### config.mk
export PLATFORM = ihp-sg13g2
export DESIGN_NAME = key_voice_allocator
export DESIGN_NICKNAME = d
export VERILOG_FILES = /design/src/rtl/key_voice_allocator_pkg.sv /design/src/rtl/key_voice_allocator_lsb_pick.sv /design/src/rtl/key_voice_allocator.sv
export SDC_FILE = /design/constraint.sdc
export NUM_CORES = 1
export LEC_CHECK = 0
export BUFFER_PORTS_ARGS = -buffer_cell sg13g2_buf_2
export CORE_UTILIZATION = 50
export DETAILED_ROUTE_END_ITERATION = 8
export GPL_TIMING_DRIVEN = 0
export PLACE_DENSITY = 0.74
export SLEW_MARGIN = 15
export SYNTH_ARGS = -nofsm -noshare
export SYNTH_HDL_FRONTEND = slang
export SYNTH_SLANG_ARGS = --single-unit
### constraint.sdc
create_clock -name clk -period 6.38 [get_ports clk]
set_clock_uncertainty 0.15 [all_clocks]
set_input_delay 0.638 -clock clk [delete_from_list [all_inputs] [get_ports clk]]
set_output_delay 0.638 -clock clk [all_outputs]
set_load 0.01 [all_outputs]
### src/rtl/key_voice_allocator_pkg.sv
// Shared defaults and types for the key-to-voice allocator.
package key_voice_allocator_pkg;

  localparam int DEF_NUM_KEYS   = 8;
  localparam int DEF_NUM_VOICES = 4;
  localparam int DEF_KEY_W      = 3;
  localparam int DEF_AGE_W      = 4;

  typedef enum logic {
    ST_IDLE  = 1'b0,
    ST_SERVE = 1'b1
  } alloc_state_t;

endpackage

### src/rtl/key_voice_allocator_lsb_pick.sv
// Lowest-set-bit picker: one-hot of the lowest set bit, its index, and any-set flag.
module lsb_pick #(
  parameter int W  = 8,
  parameter int IW = (W > 1) ? $clog2(W) : 1
) (
  input  logic [W-1:0]  vec,
  output logic [W-1:0]  onehot,
  output logic [IW-1:0] idx,
  output logic          valid
);

  // Scan from the top down so the lowest set bit is the last one written.
  always_comb begin
    onehot = '0;
    idx    = '0;
    valid  = |vec;
    for (int i = W - 1; i >= 0; i--) begin
      if (vec[i]) begin
        onehot    = '0;
        onehot[i] = 1'b1;
        idx       = IW'(i);
      end
    end
  end

endmodule

### src/rtl/key_voice_allocator.sv
// Assigns pressed keys to a small pool of tone-generator voices, one event per clock,
// stealing the oldest voice when the pool is exhausted.
module key_voice_allocator
  import key_voice_allocator_pkg::*;
#(
  parameter int NUM_KEYS   = DEF_NUM_KEYS,
  parameter int NUM_VOICES = DEF_NUM_VOICES,
  parameter int KEY_W      = DEF_KEY_W,
  parameter int AGE_W      = DEF_AGE_W
) (
  input  logic                        clk,
  input  logic                        rst_n,
  input  logic [NUM_KEYS-1:0]         key_press,
  input  logic [NUM_KEYS-1:0]         key_release,
  output logic [NUM_VOICES-1:0]       voice_active,
  output logic [NUM_VOICES*KEY_W-1:0] voice_key,
  output logic [NUM_VOICES-1:0]       voice_start,
  output logic [NUM_VOICES-1:0]       voice_stop,
  output logic                        steal,
  output logic                        busy
);

  localparam int VOICE_W = (NUM_VOICES > 1) ? $clog2(NUM_VOICES) : 1;
  localparam logic [AGE_W-1:0] AGE_MAX = {AGE_W{1'b1}};

  alloc_state_t state, state_nxt;

  logic [NUM_KEYS-1:0]   pend_press, pend_release;
  logic [NUM_KEYS-1:0]   pend_press_nxt, pend_release_nxt;
  logic [KEY_W-1:0]      keys [NUM_VOICES];
  logic [AGE_W-1:0]      ages [NUM_VOICES];

  logic [NUM_KEYS-1:0]   rel_oh, prs_oh;
  logic [KEY_W-1:0]      rel_idx, prs_idx;
  logic                  rel_valid, prs_valid;
  logic [NUM_VOICES-1:0] free_oh;
  logic [VOICE_W-1:0]    free_idx;
  logic                  free_valid;

  logic                  do_release, do_press;
  logic [KEY_W-1:0]      target_key;
  logic                  match_valid;
  logic [VOICE_W-1:0]    match_idx, oldest_idx, press_voice;
  logic [NUM_VOICES-1:0] match_oh, oldest_oh, press_oh;
  logic [AGE_W-1:0]      oldest_age;
  logic                  press_steal;

  lsb_pick #(.W(NUM_KEYS), .IW(KEY_W)) u_pick_release (
    .vec    (pend_release),
    .onehot (rel_oh),
    .idx    (rel_idx),
    .valid  (rel_valid)
  );

  lsb_pick #(.W(NUM_KEYS), .IW(KEY_W)) u_pick_press (
    .vec    (pend_press),
    .onehot (prs_oh),
    .idx    (prs_idx),
    .valid  (prs_valid)
  );

  lsb_pick #(.W(NUM_VOICES), .IW(VOICE_W)) u_pick_free (
    .vec    (~voice_active),
    .onehot (free_oh),
    .idx    (free_idx),
    .valid  (free_valid)
  );

  assign busy = (|pend_press) | (|pend_release);

  for (genvar g = 0; g < NUM_VOICES; g++) begin : g_key_out
    assign voice_key[g*KEY_W +: KEY_W] = keys[g];
  end

  // Releases always beat presses; a fresh pulse on the serviced bit keeps it pending.
  always_comb begin
    state_nxt  = state;
    do_release = 1'b0;
    do_press   = 1'b0;
    if (state == ST_SERVE) begin
      do_release = rel_valid;
      do_press   = !rel_valid && prs_valid;
    end
    pend_release_nxt = (pend_release & ~(do_release ? rel_oh : '0)) | key_release;
    pend_press_nxt   = (pend_press   & ~(do_press   ? prs_oh : '0)) | key_press;
    case (state)
      ST_IDLE:  if ((|pend_release_nxt) || (|pend_press_nxt)) state_nxt = ST_SERVE;
      ST_SERVE: if (!(|pend_release_nxt) && !(|pend_press_nxt)) state_nxt = ST_IDLE;
      default:  state_nxt = ST_IDLE;
    endcase
  end

  // Voice lookup for the event being serviced: holder of the key, else free, else oldest.
  always_comb begin
    target_key  = do_release ? rel_idx : prs_idx;
    match_valid = 1'b0;
    match_idx   = '0;
    match_oh    = '0;
    for (int v = NUM_VOICES - 1; v >= 0; v--) begin
      if (voice_active[v] && keys[v] == target_key) begin
        match_valid = 1'b1;
        match_idx   = VOICE_W'(v);
        match_oh    = '0;
        match_oh[v] = 1'b1;
      end
    end
    oldest_idx   = '0;
    oldest_age   = ages[0];
    oldest_oh    = '0;
    for (int v = 1; v < NUM_VOICES; v++) begin
      if (ages[v] > oldest_age) begin
        oldest_idx = VOICE_W'(v);
        oldest_age = ages[v];
      end
    end
    oldest_oh[oldest_idx] = 1'b1;
    press_steal = 1'b0;
    if (match_valid) begin
      press_voice = match_idx;
      press_oh    = match_oh;
    end else if (free_valid) begin
      press_voice = free_idx;
      press_oh    = free_oh;
    end else begin
      press_voice = oldest_idx;
      press_oh    = oldest_oh;
      press_steal = 1'b1;
    end
  end

  always_ff @(posedge clk or negedge rst_n) begin
    if (!rst_n) begin
      state        <= ST_IDLE;
      pend_press   <= '0;
      pend_release <= '0;
      voice_active <= '0;
      voice_start  <= '0;
      voice_stop   <= '0;
      steal        <= 1'b0;
      for (int v = 0; v < NUM_VOICES; v++) begin
        keys[v] <= '0;
        ages[v] <= '0;
      end
    end else begin
      state        <= state_nxt;
      pend_press   <= pend_press_nxt;
      pend_release <= pend_release_nxt;
      voice_start  <= '0;
      voice_stop   <= '0;
      steal        <= 1'b0;
      if (do_release && match_valid) begin
        voice_active[match_idx] <= 1'b0;
        voice_stop[match_idx]   <= 1'b1;
        ages[match_idx]         <= '0;
      end
      // Every other sounding voice grows one step older on each press.
      if (do_press) begin
        for (int v = 0; v < NUM_VOICES; v++) begin
          if (voice_active[v] && !press_oh[v] && ages[v] != AGE_MAX) begin
            ages[v] <= ages[v] + 1'b1;
          end
        end
        voice_active[press_voice] <= 1'b1;
        keys[press_voice]         <= prs_idx;
        ages[press_voice]         <= '0;
        voice_start[press_voice]  <= 1'b1;
        steal                     <= press_steal;
      end
    end
  end

endmodule
Word level (Yosys, flattened, before mapping)
Index checks and enable logic that the tools add are counted.

Register bits after elaboration: 58. Bits of input ports: 18. Output and inout bits: 26. Logic and storage cells: 190.

Add/subtract/negate cells: 4. $lt $le $gt $ge: 13. Eq/ne operators: 8. Mux-type cells: 99. Bitwise operators: 18. Reduce and logical (&&, ||, !) cells: 33.

Operators with widths (count): $mux 8 (18); $mux 4 (26); $mux 3 (18); $and 16x16->16 (2); $mux 16 (2); $not 16->16 (2); $reduce_or 8->1 (4); $mux 2 (12); $logic_and 1x1->1 (20); $add 4x1->4 const B (4); $and 8x8->8 (2); $demux 4 s2 (2); $ne 4x4->1 const B (4); $not 8->8 (2); $or 8x8->8 (2); $mux 1 (15); $bwmux 12 (1); $eq 3x3->1 (4); $gt 4x4->1 (3); $lt 2x3->1 const B (3); $not 4->4 (2); $logic_not 1->1 (7); $demux 1 s2 (3); $demux 3 s2 (1); 11 further kinds (16).

Longest topological paths before layout
Gate-level depths: netlist (run 1).

Depth in word-level cells: 27. Gate-level depth with buffers: 15. Mapped depth without buffers: 10.

By module
Synthesis (run 1) repeated with hierarchy kept, for this count alone.

Cells, all modules: 557. Area, all modules: 7863.3 µm².

By module, submodules not included: key_voice_allocator (times used 1, cells each 489, area an instance 7284.6 µm², sequential area each 2841.4 µm²); lsb_pick at u_pick_press ... (times used 2, cells each 28, area an instance 237.7 µm², sequential area each 0.0 µm²); lsb_pick at u_pick_free (times used 1, cells each 12, area an instance 103.4 µm², sequential area each 0.0 µm²).

Worst setup path before layout (run 1)
Ideal clock, no wire load.

Path kind: register -> register. Start point: register pend_release[0]. End point: register keys, in the netlist voice_key[3]. Library setup time: 123 ps. Arrival time: 1958 ps. Required time: 6107 ps. Path slack: 4149 ps. Cell stages (with the launch flop): 14. Path buffers: 3. Period minus slack after synthesis: 2231 ps. Path through: dfrbpq_1 > buf_4 > nor4_2 > a21oi_2 > nor4_2 > or3_1 > a22oi_1 > a22oi_1 > buf_2 > and4_1 > a221oi_1 > buf_4 > nor3_2 > mux2_1.

Cells in the longest elaborated chain, start to end: 16. Elaborated cells between the ends (all ways): 31. Those cells by class: order compare: 2; eq/ne: 4; mux: 16; bitwise: 1; reduce/logical: 8.

RTL lines: from (decl) (line key_voice_allocator.sv:28) `logic [NUM_KEYS-1:0] pend_press, pend_release;`; from (signal assigned) (line key_voice_allocator.sv:147) `pend_release <= pend_release_nxt;`; $reduce_or 8->1 (line key_voice_allocator_lsb_pick.sv:16) `valid = |vec;`; $mux 1 (line key_voice_allocator.sv:80) `if (state == ST_SERVE) begin`; $mux 3 (line key_voice_allocator.sv:95) `target_key = do_release ? rel_idx : prs_idx;`; $eq 3x3->1 (line key_voice_allocator.sv:100) `if (voice_active[v] && keys[v] == target_key) begin`; $logic_and 1x1->1 (line key_voice_allocator.sv:100); $mux 2 / $mux 1 (equally long branches) (4 in a row) (line key_voice_allocator.sv:100); $mux 2 (line key_voice_allocator.sv:118) `if (match_valid) begin`; $not 2->3 (implied by the code) (line key_voice_allocator.sv:164) `keys[press_voice] <= prs_idx;`; $ge 3x3->1 (implied by the code) / $lt 3x1->1 (equally long branches) (line key_voice_allocator.sv:164); $logic_and 1x1->1 (implied by the code) (line key_voice_allocator.sv:164); $mux 3 (implied by the code) (line key_voice_allocator.sv:164); $demux 3 s2 (line key_voice_allocator.sv:164); $bwmux 12 (line key_voice_allocator.sv:164); to (signal, indexed assignment) (line key_voice_allocator.sv:164); to (decl) (line key_voice_allocator.sv:30) `logic [KEY_W-1:0] keys [NUM_VOICES];`.

Several ways; a longest one is shown, not always the timed one. A chain may end at the register's enable or synchronous reset.

Worst setup path in the final report (run 1)
Same ends and word-level chain as after synthesis.

==> results of run 1 <==
[sequential cells by signal, summed over array words and instances (netlist names), 4 cells and up]
signal,flops
pend_release,8
pend_press,8
voice_stop,4
voice_start,4
voice_active,4
voice_key,12
ages,16
[routing by layer]
layer / part of all wire (%) / track usage [%]
Metal3: 41 / 13.1
Metal4: 4.0 / 0.173
Metal5: 0.047 / 0
Metal2: 55 / 23.5
[metrics by stage]
step,hold WS (ns),std cells,utilization (%)
final,0.198,590,58.6
after global routing,0.209,590,58.6
after CTS,0.198,590,58.6
after detailed placement,0.184,567,55.6
after global placement,0.185,538,54.1
after floorplan,0.159,495,-
[logic make-up after synthesis]
family / Yosys count / synth area share [%]
buffers and inverters: 70 / 6.92
and+or+nand+nor: 217 / 28.9
AOI/OAI and AO/OA: 120 / 17.7
muxes: 14 / 3.55
DFF: 58 / 39.7
xor gates and xnor gates: 16 / 3.25
[worst max path at each step]
stage / startpoint / to / slack [ns] / depth (start not counted)
final: pend_release[0]$_DFF_PN0_ / voice_key[3]$_DFFE_PN0P_ / 3.63 / 12
after CTS: pend_release[0]$_DFF_PN0_ / voice_key[5]$_DFFE_PN0P_ / 3.66 / 12
after global placement: pend_release[0]$_DFF_PN0_ / voice_key[3]$_DFFE_PN0P_ / 3.72 / 13
after floorplan: pend_release[0]$_DFF_PN0_ / voice_key[3]$_DFFE_PN0P_ / 4.15 / 13
after detailed placement: pend_release[0]$_DFF_PN0_ / voice_key[3]$_DFFE_PN0P_ / 3.68 / 12
after global routing: pend_release[0]$_DFF_PN0_ / voice_key[5]$_DFFE_PN0P_ / 3.38 / 13
[critical path, cell delays in order, from the launching register on]
cell and delay (ns):
dfrbpq_1 0.17, buf_4 0.08, nor4_2 0.24, a21oi_2 0.21, nor4_2 0.34, or3_1 0.19, a21o_1 0.12, nand4_1 0.25
nand2_1 0.11, a22oi_1 0.09, buf_2 0.13, nor3_2 0.31, mux2_1 0.23
[cell usage after synthesis (11+ instances only)]
cell	count
a21o_1	23
and2_1	16
mux2_1	14
a21oi_1	25
nor2_1	28
nand2_1	33
buf_1	31
nor4_1	15
nor3_1	16
inv_1	29
dfrbpq_1	58
nand3_1	31
a22oi_1	18
or2_1	11
nand2b_1	18
xnor2_1	12
o21ai_1	43
[cell type report]
class,count,area [µm²],area share [%]
buffer,41,337,4.13
timing repair buffer,72,601,7.34
multi-input combinational,367,3820,46.7
clock inverter,6,32.7,0.399
sequential,58,2840,34.7
inverter,29,158,1.93
clock buffer,17,392,4.79
[where the power goes]
group | switching (µW) | internal [µW] | total (µW)
combinational | 9.86 | 7.19 | 17.1
clock | 109 | 191 | 300
sequential | 0.312 | 479 | 479
==> impl_metrics.json, run 1 <==
{
  "crit_type": "reg -> reg",
  "synth_area_leaders": "dfrbpq_1 (40%), o21ai_1 (5.5%), a21o_1 (4.1%)",
  "cp-end-kind": "flop",
  "dr.pass1.iters": 4,
  "synth_cell_types": 32,
  "finalSetupViolCount": 0,
  "r2r_end": "voice_key[3]$_DFFE_PN0P_",
  "insertion_delay_ns": 0.33,
  "die_area_mm2": 0.0239,
  "final_cell_mix": "buf_1 (60), dfrbpq_1 (58), buf_2 (49)",
  "ir_drop_mv": 1.20,
  "synthFlopType": "dfrbpq_1",
  "drc_errors": 0,
  "min_period_ns": 2.75,
  "path_clk_slew_ns": 0.03,
  "setup_ws_ns": 3.63,
  "cts_resized": 0,
  "drtIter0Drc": 354,
  "max_clock_freq_mhz": 364,
  "hold_viol": 0,
  "start_kind": "flop",
  "nFillCells": 770,
  "finalPower_uw": 797,
  "final_common_cell": "buf_1",
  "hold_depth": 3,
  "yosysSeqAreaShare_pct": 39.7,
  "placedInstanceArea_mm2": 0.00776,
  "grt.total_usage_pct": 8.87,
  "crit-reg2reg-launch": "pend_release[0]$_DFF_PN0_",
  "vias": 3945,
  "synth.avg_cell_area_um2": 14.5,
  "place_ws_ns": 3.68,
  "synth-warning-count": 1,
  "ant_nets": 0,
  "grt_start_max_net_pins": 17,
  "worstMarginPinSlew_ns": 0.405,
  "ioPinCount": 44,
  "insertedDiodeCount": 0,
  "required_ns": 6.44,
  "slew_viol_final": 0,
  "drive_gt1_share_pct": 12.9,
  "n_tap_cell": 0,
  "cts_tree": "done",
  "hpwl_um": 11800,
  "status": "finished, violations left",
  "grt_pass1_wl_um": 24600,
  "core_area_mm2": 0.0139,
  "syn_inst": 495,
  "numClockSinks": 58,
  "dr_wl_metal4_um": 589,
  "synth_top_area_share_pct": 39.7,
  "avgViaCountPerCell": 6.69,
  "hold_start": "ages[1]$_DFF_PN0_",
  "drv_fanout": 1,
  "overflow": 0,
  "areaGrowthSynthToFinish_pct": 14.3,
  "syn-num-nets": 513,
  "wirelength_metal2_um": 8170,
  "die_h_um": 155,
  "root_buffer": "buf_4",
  "grt_pass1_vias": 3924,
  "failed_checks": "fanout limit",
  "ff2ff_path_depth": 12,
  "start_util_pct": 51.3,
  "fin_setup_tns_ns": 0,
  "crit_path_max_fanout": 8,
  "reg2reg_slack_ns": 3.63,
  "hold_end": "ages[1]$_DFF_PN0_",
  "rows": 31,
  "synth_seq_cells": 58,
  "cts_setup_buffers": 0,
  "htreeDepth": 4,
  "antenna_found_initial": 0,
  "routabilityCongestion": 0.504,
  "dieWidth_um": 155,
  "grt_setup_unrepaired": "no",
  "cts_buffer_depth": 2,
  "p_leak_uw": 0.402,
  "wl_per_cell_um": 25.3,
  "wl_metal3_um": 6140,
  "final_nets": 604,
  "hold_class": "reg -> reg",
  "yosysTopAreaCell": "dfrbpq_1",
  "holdBufCountCts": 0,
  "cts_buffers": 17,
  "portBuffers": 43,
  "pwr_density_cell_mw_per_mm2": 97.4,
  "drv_cap": 0,
  "finalCritPeriodShare_pct": 43.1,
  "syn_area_mm2": 0.00716,
  "design_area_mm2": 0.00818,
  "wl_um": 14900,
  "slew_headroom_pct": 83.9,
  "crit_arrival_ns": 2.80
}
Power figures use the tool's default switching activity.
==> run 2, diff against run 1 <==
- PLACE_DENSITY: 0.74 -> 0.77
- clock period: 6.38 -> 2.4 ns (I/O delays scaled with it)
==> run 2 against run 1 <==
The flow finishes with violations (fanout limit, setup timing). Routed wire length is 15% higher. Sequential power grew to 2.7 times the previous value. Largest cell class unchanged. Final cell count is 13% higher. Critical path depth is 3 higher. Clock power grew to 2.7 times the previous value. Flip-flop and latch count stayed put. Largest power group unchanged. Register-to-register slack worse by 3.7 ns.
==> impl_metrics.json, run 2 (same netlist as run 1, synthesis figures left out) <==
{
  "status": "finished, violations left",
  "failed_checks": "fanout limit, setup timing",
  "finalPower_uw": 2150,
  "p_leak_uw": 0.363,
  "setup_ws_ns": -0.0193,
  "drv_fanout": 1,
  "vias": 4441,
  "ant_nets": 0,
  "grt_setup_unrepaired": "yes",
  "core_area_mm2": 0.0139,
  "cp-end-kind": "flop",
  "drv_cap": 0,
  "final_util_pct": 65.8,
  "insertedDiodeCount": 0,
  "antenna_found_initial": 0,
  "dieWidth_um": 155,
  "final_cell_mix": "buf_1 (91), buf_2 (67), dfrbpq_1 (51)",
  "finalCritPeriodShare_pct": 101,
  "n_tap_cell": 0,
  "die_h_um": 155,
  "finalSetupViolCount": 4,
  "grt_pass1_vias": 4146,
  "drtIter0Drc": 322,
  "place_ws_ns": -0.296,
  "crit_path_max_fanout": 6,
  "ioPinCount": 44,
  "regMostFlops": "ages",
  "die_area_mm2": 0.0239,
  "slew_viol_final": 0,
  "drive_gt1_share_pct": 19.1,
  "htreeDepth": 4,
  "worstMarginPinSlew_ns": 0.276,
  "start_util_pct": 51.3,
  "multi_input_area_mm2": 0.00393,
  "p_comb_share_pct": 3.1,
  "hold_class": "in -> async",
  "hold_viol": 0,
  "avgViaCountPerCell": 6.69,
  "path_clk_slew_ns": 0.03,
  "required_ns": 2.46,
  "switching_share_pct": 15.2,
  "hpwl_um": 12200,
  "final_common_cell": "buf_1",
  "regArea_mm2": 0.00285,
  "slew_headroom_pct": 89.0,
  "rows": 31,
  "nFillCells": 697,
  "areaGrowthSynthToFinish_pct": 28.2,
  "crit_type": "reg -> reg",
  "p_clk_share_pct": 37.4,
  "ir_drop_mv": 4.83,
  "start_kind": "flop",
  "portBuffers": 43,
  "routabilityCongestion": 0.512,
  "wl_per_cell_um": 25.8,
  "numClockSinks": 58,
  "pwr_density_cell_mw_per_mm2": 234,
  "max_clock_freq_mhz": 413,
  "final_nets": 678,
  "root_buffer": "buf_4",
  "grt_start_max_net_pins": 17,
  "min_period_ns": 2.42,
  "dr.pass1.iters": 5,
  "overflow": 0,
  "insertion_delay_ns": 0.33,
  "cts_buffer_depth": 2,
  "largest_reg_flops": 16,
  "cts_buffers": 17,
  "crit_arrival_ns": 2.48,
  "seq_power_share_pct": 59.5,
  "p_switching_uw": 326,
  "grt.total_usage_pct": 9.52,
  "wl_um": 17100,
  "p_int_uw": 1820,
  "cts_tree": "done",
  "drc_errors": 0,
  "ff2ff_path_depth": 15,
  "grt_pass1_wl_um": 26400
}
-- run 2: changes by cell type in the layout (fill, tap and decap cells not counted), sizes merged --
cell	before	now
buf	130	188
dlygate4sd3	0	16
-- run 2: final cells by class --
type,count,area share (%)
repair buffers,151,16.0
inverters,29,1.72
clock inverters,6,0.356
clock buffers,17,4.27
multi-input cells,367,42.8
flip-flops and latches,58,31.1
plain buffers,36,3.78
-- run 2: worst max-delay path, stage by stage (launching register included) --
cell and delay [ns]:
dfrbpq_2 0.18, buf_8 0.08, or4_1 0.21, o21ai_1 0.15, nor4_2 0.08, buf_2 0.11, or3_1 0.18, a22oi_1 0.14
a22oi_1 0.11, buf_2 0.12, and4_1 0.10, a221oi_1 0.14, buf_4 0.14, nand4_1 0.12, buf_2 0.14, mux2_1 0.14
-- run 2: what timing repair did --
action / in CTS / in global routing
setup endpoints to repair: 32 / 37
pin swaps: 15 / 31
hold buffers: 16 / 0
gates resized for setup: 16 / 44
setup buffers: 27 / 37
gates cloned: 0 / 0
endpoints found under the hold margin: 16 / 0
-- run 2: per-stage QoR --
step	TNS (ns)	hold slack (ns)	cells	area, µm²
2_1_floorplan	0	0.159	495	7160
3_3_place_gp	-3.67	0.184	538	7550
3_5_place_dp	-5.31	0.190	567	7760
4_1_cts	0	0.167	633	8740
5_1_grt	-2.21	0.176	664	9180
6_report	-0.0603	0.182	664	9180
-- run 2: layer usage --
layer | up-vias | track usage (%) | routed length [µm]
Metal5 | - | 0 | 23
Metal4 | 4 | 0.537 | 1630
Metal3 | 271 | 13.0 | 6470
Metal2 | 2034 | 26.2 | 8980
Metal1 | 2132 | - | -
-- run 2: power by group through the flow --
stage	registers, µW	logic (µW)	clock network, µW
floorplan	1290	17.5	0
global placement	1290	40.3	0
detailed placement	1290	45.9	0
CTS	1270	62.3	815
global route	1280	71.4	865
finish	1280	65.6	803
-- run 2: worst paths after layout --
path                                      startpoint                  endpoint  slack (ns)
min                                            rst_n  voice_key[3]$_DFFE_PN0P_        0.18
min reg2reg                 voice_key[8]$_DFFE_PN0P_  voice_key[8]$_DFFE_PN0P_        0.20
max                        pend_release[2]$_DFF_PN0_  voice_key[8]$_DFFE_PN0P_       -0.02
max reg2reg                pend_release[2]$_DFF_PN0_  voice_key[8]$_DFFE_PN0P_       -0.02
min in group clk            voice_key[8]$_DFFE_PN0P_  voice_key[8]$_DFFE_PN0P_        0.20
max in group asynchronous                      rst_n   voice_stop[2]$_DFF_PN0_        1.57
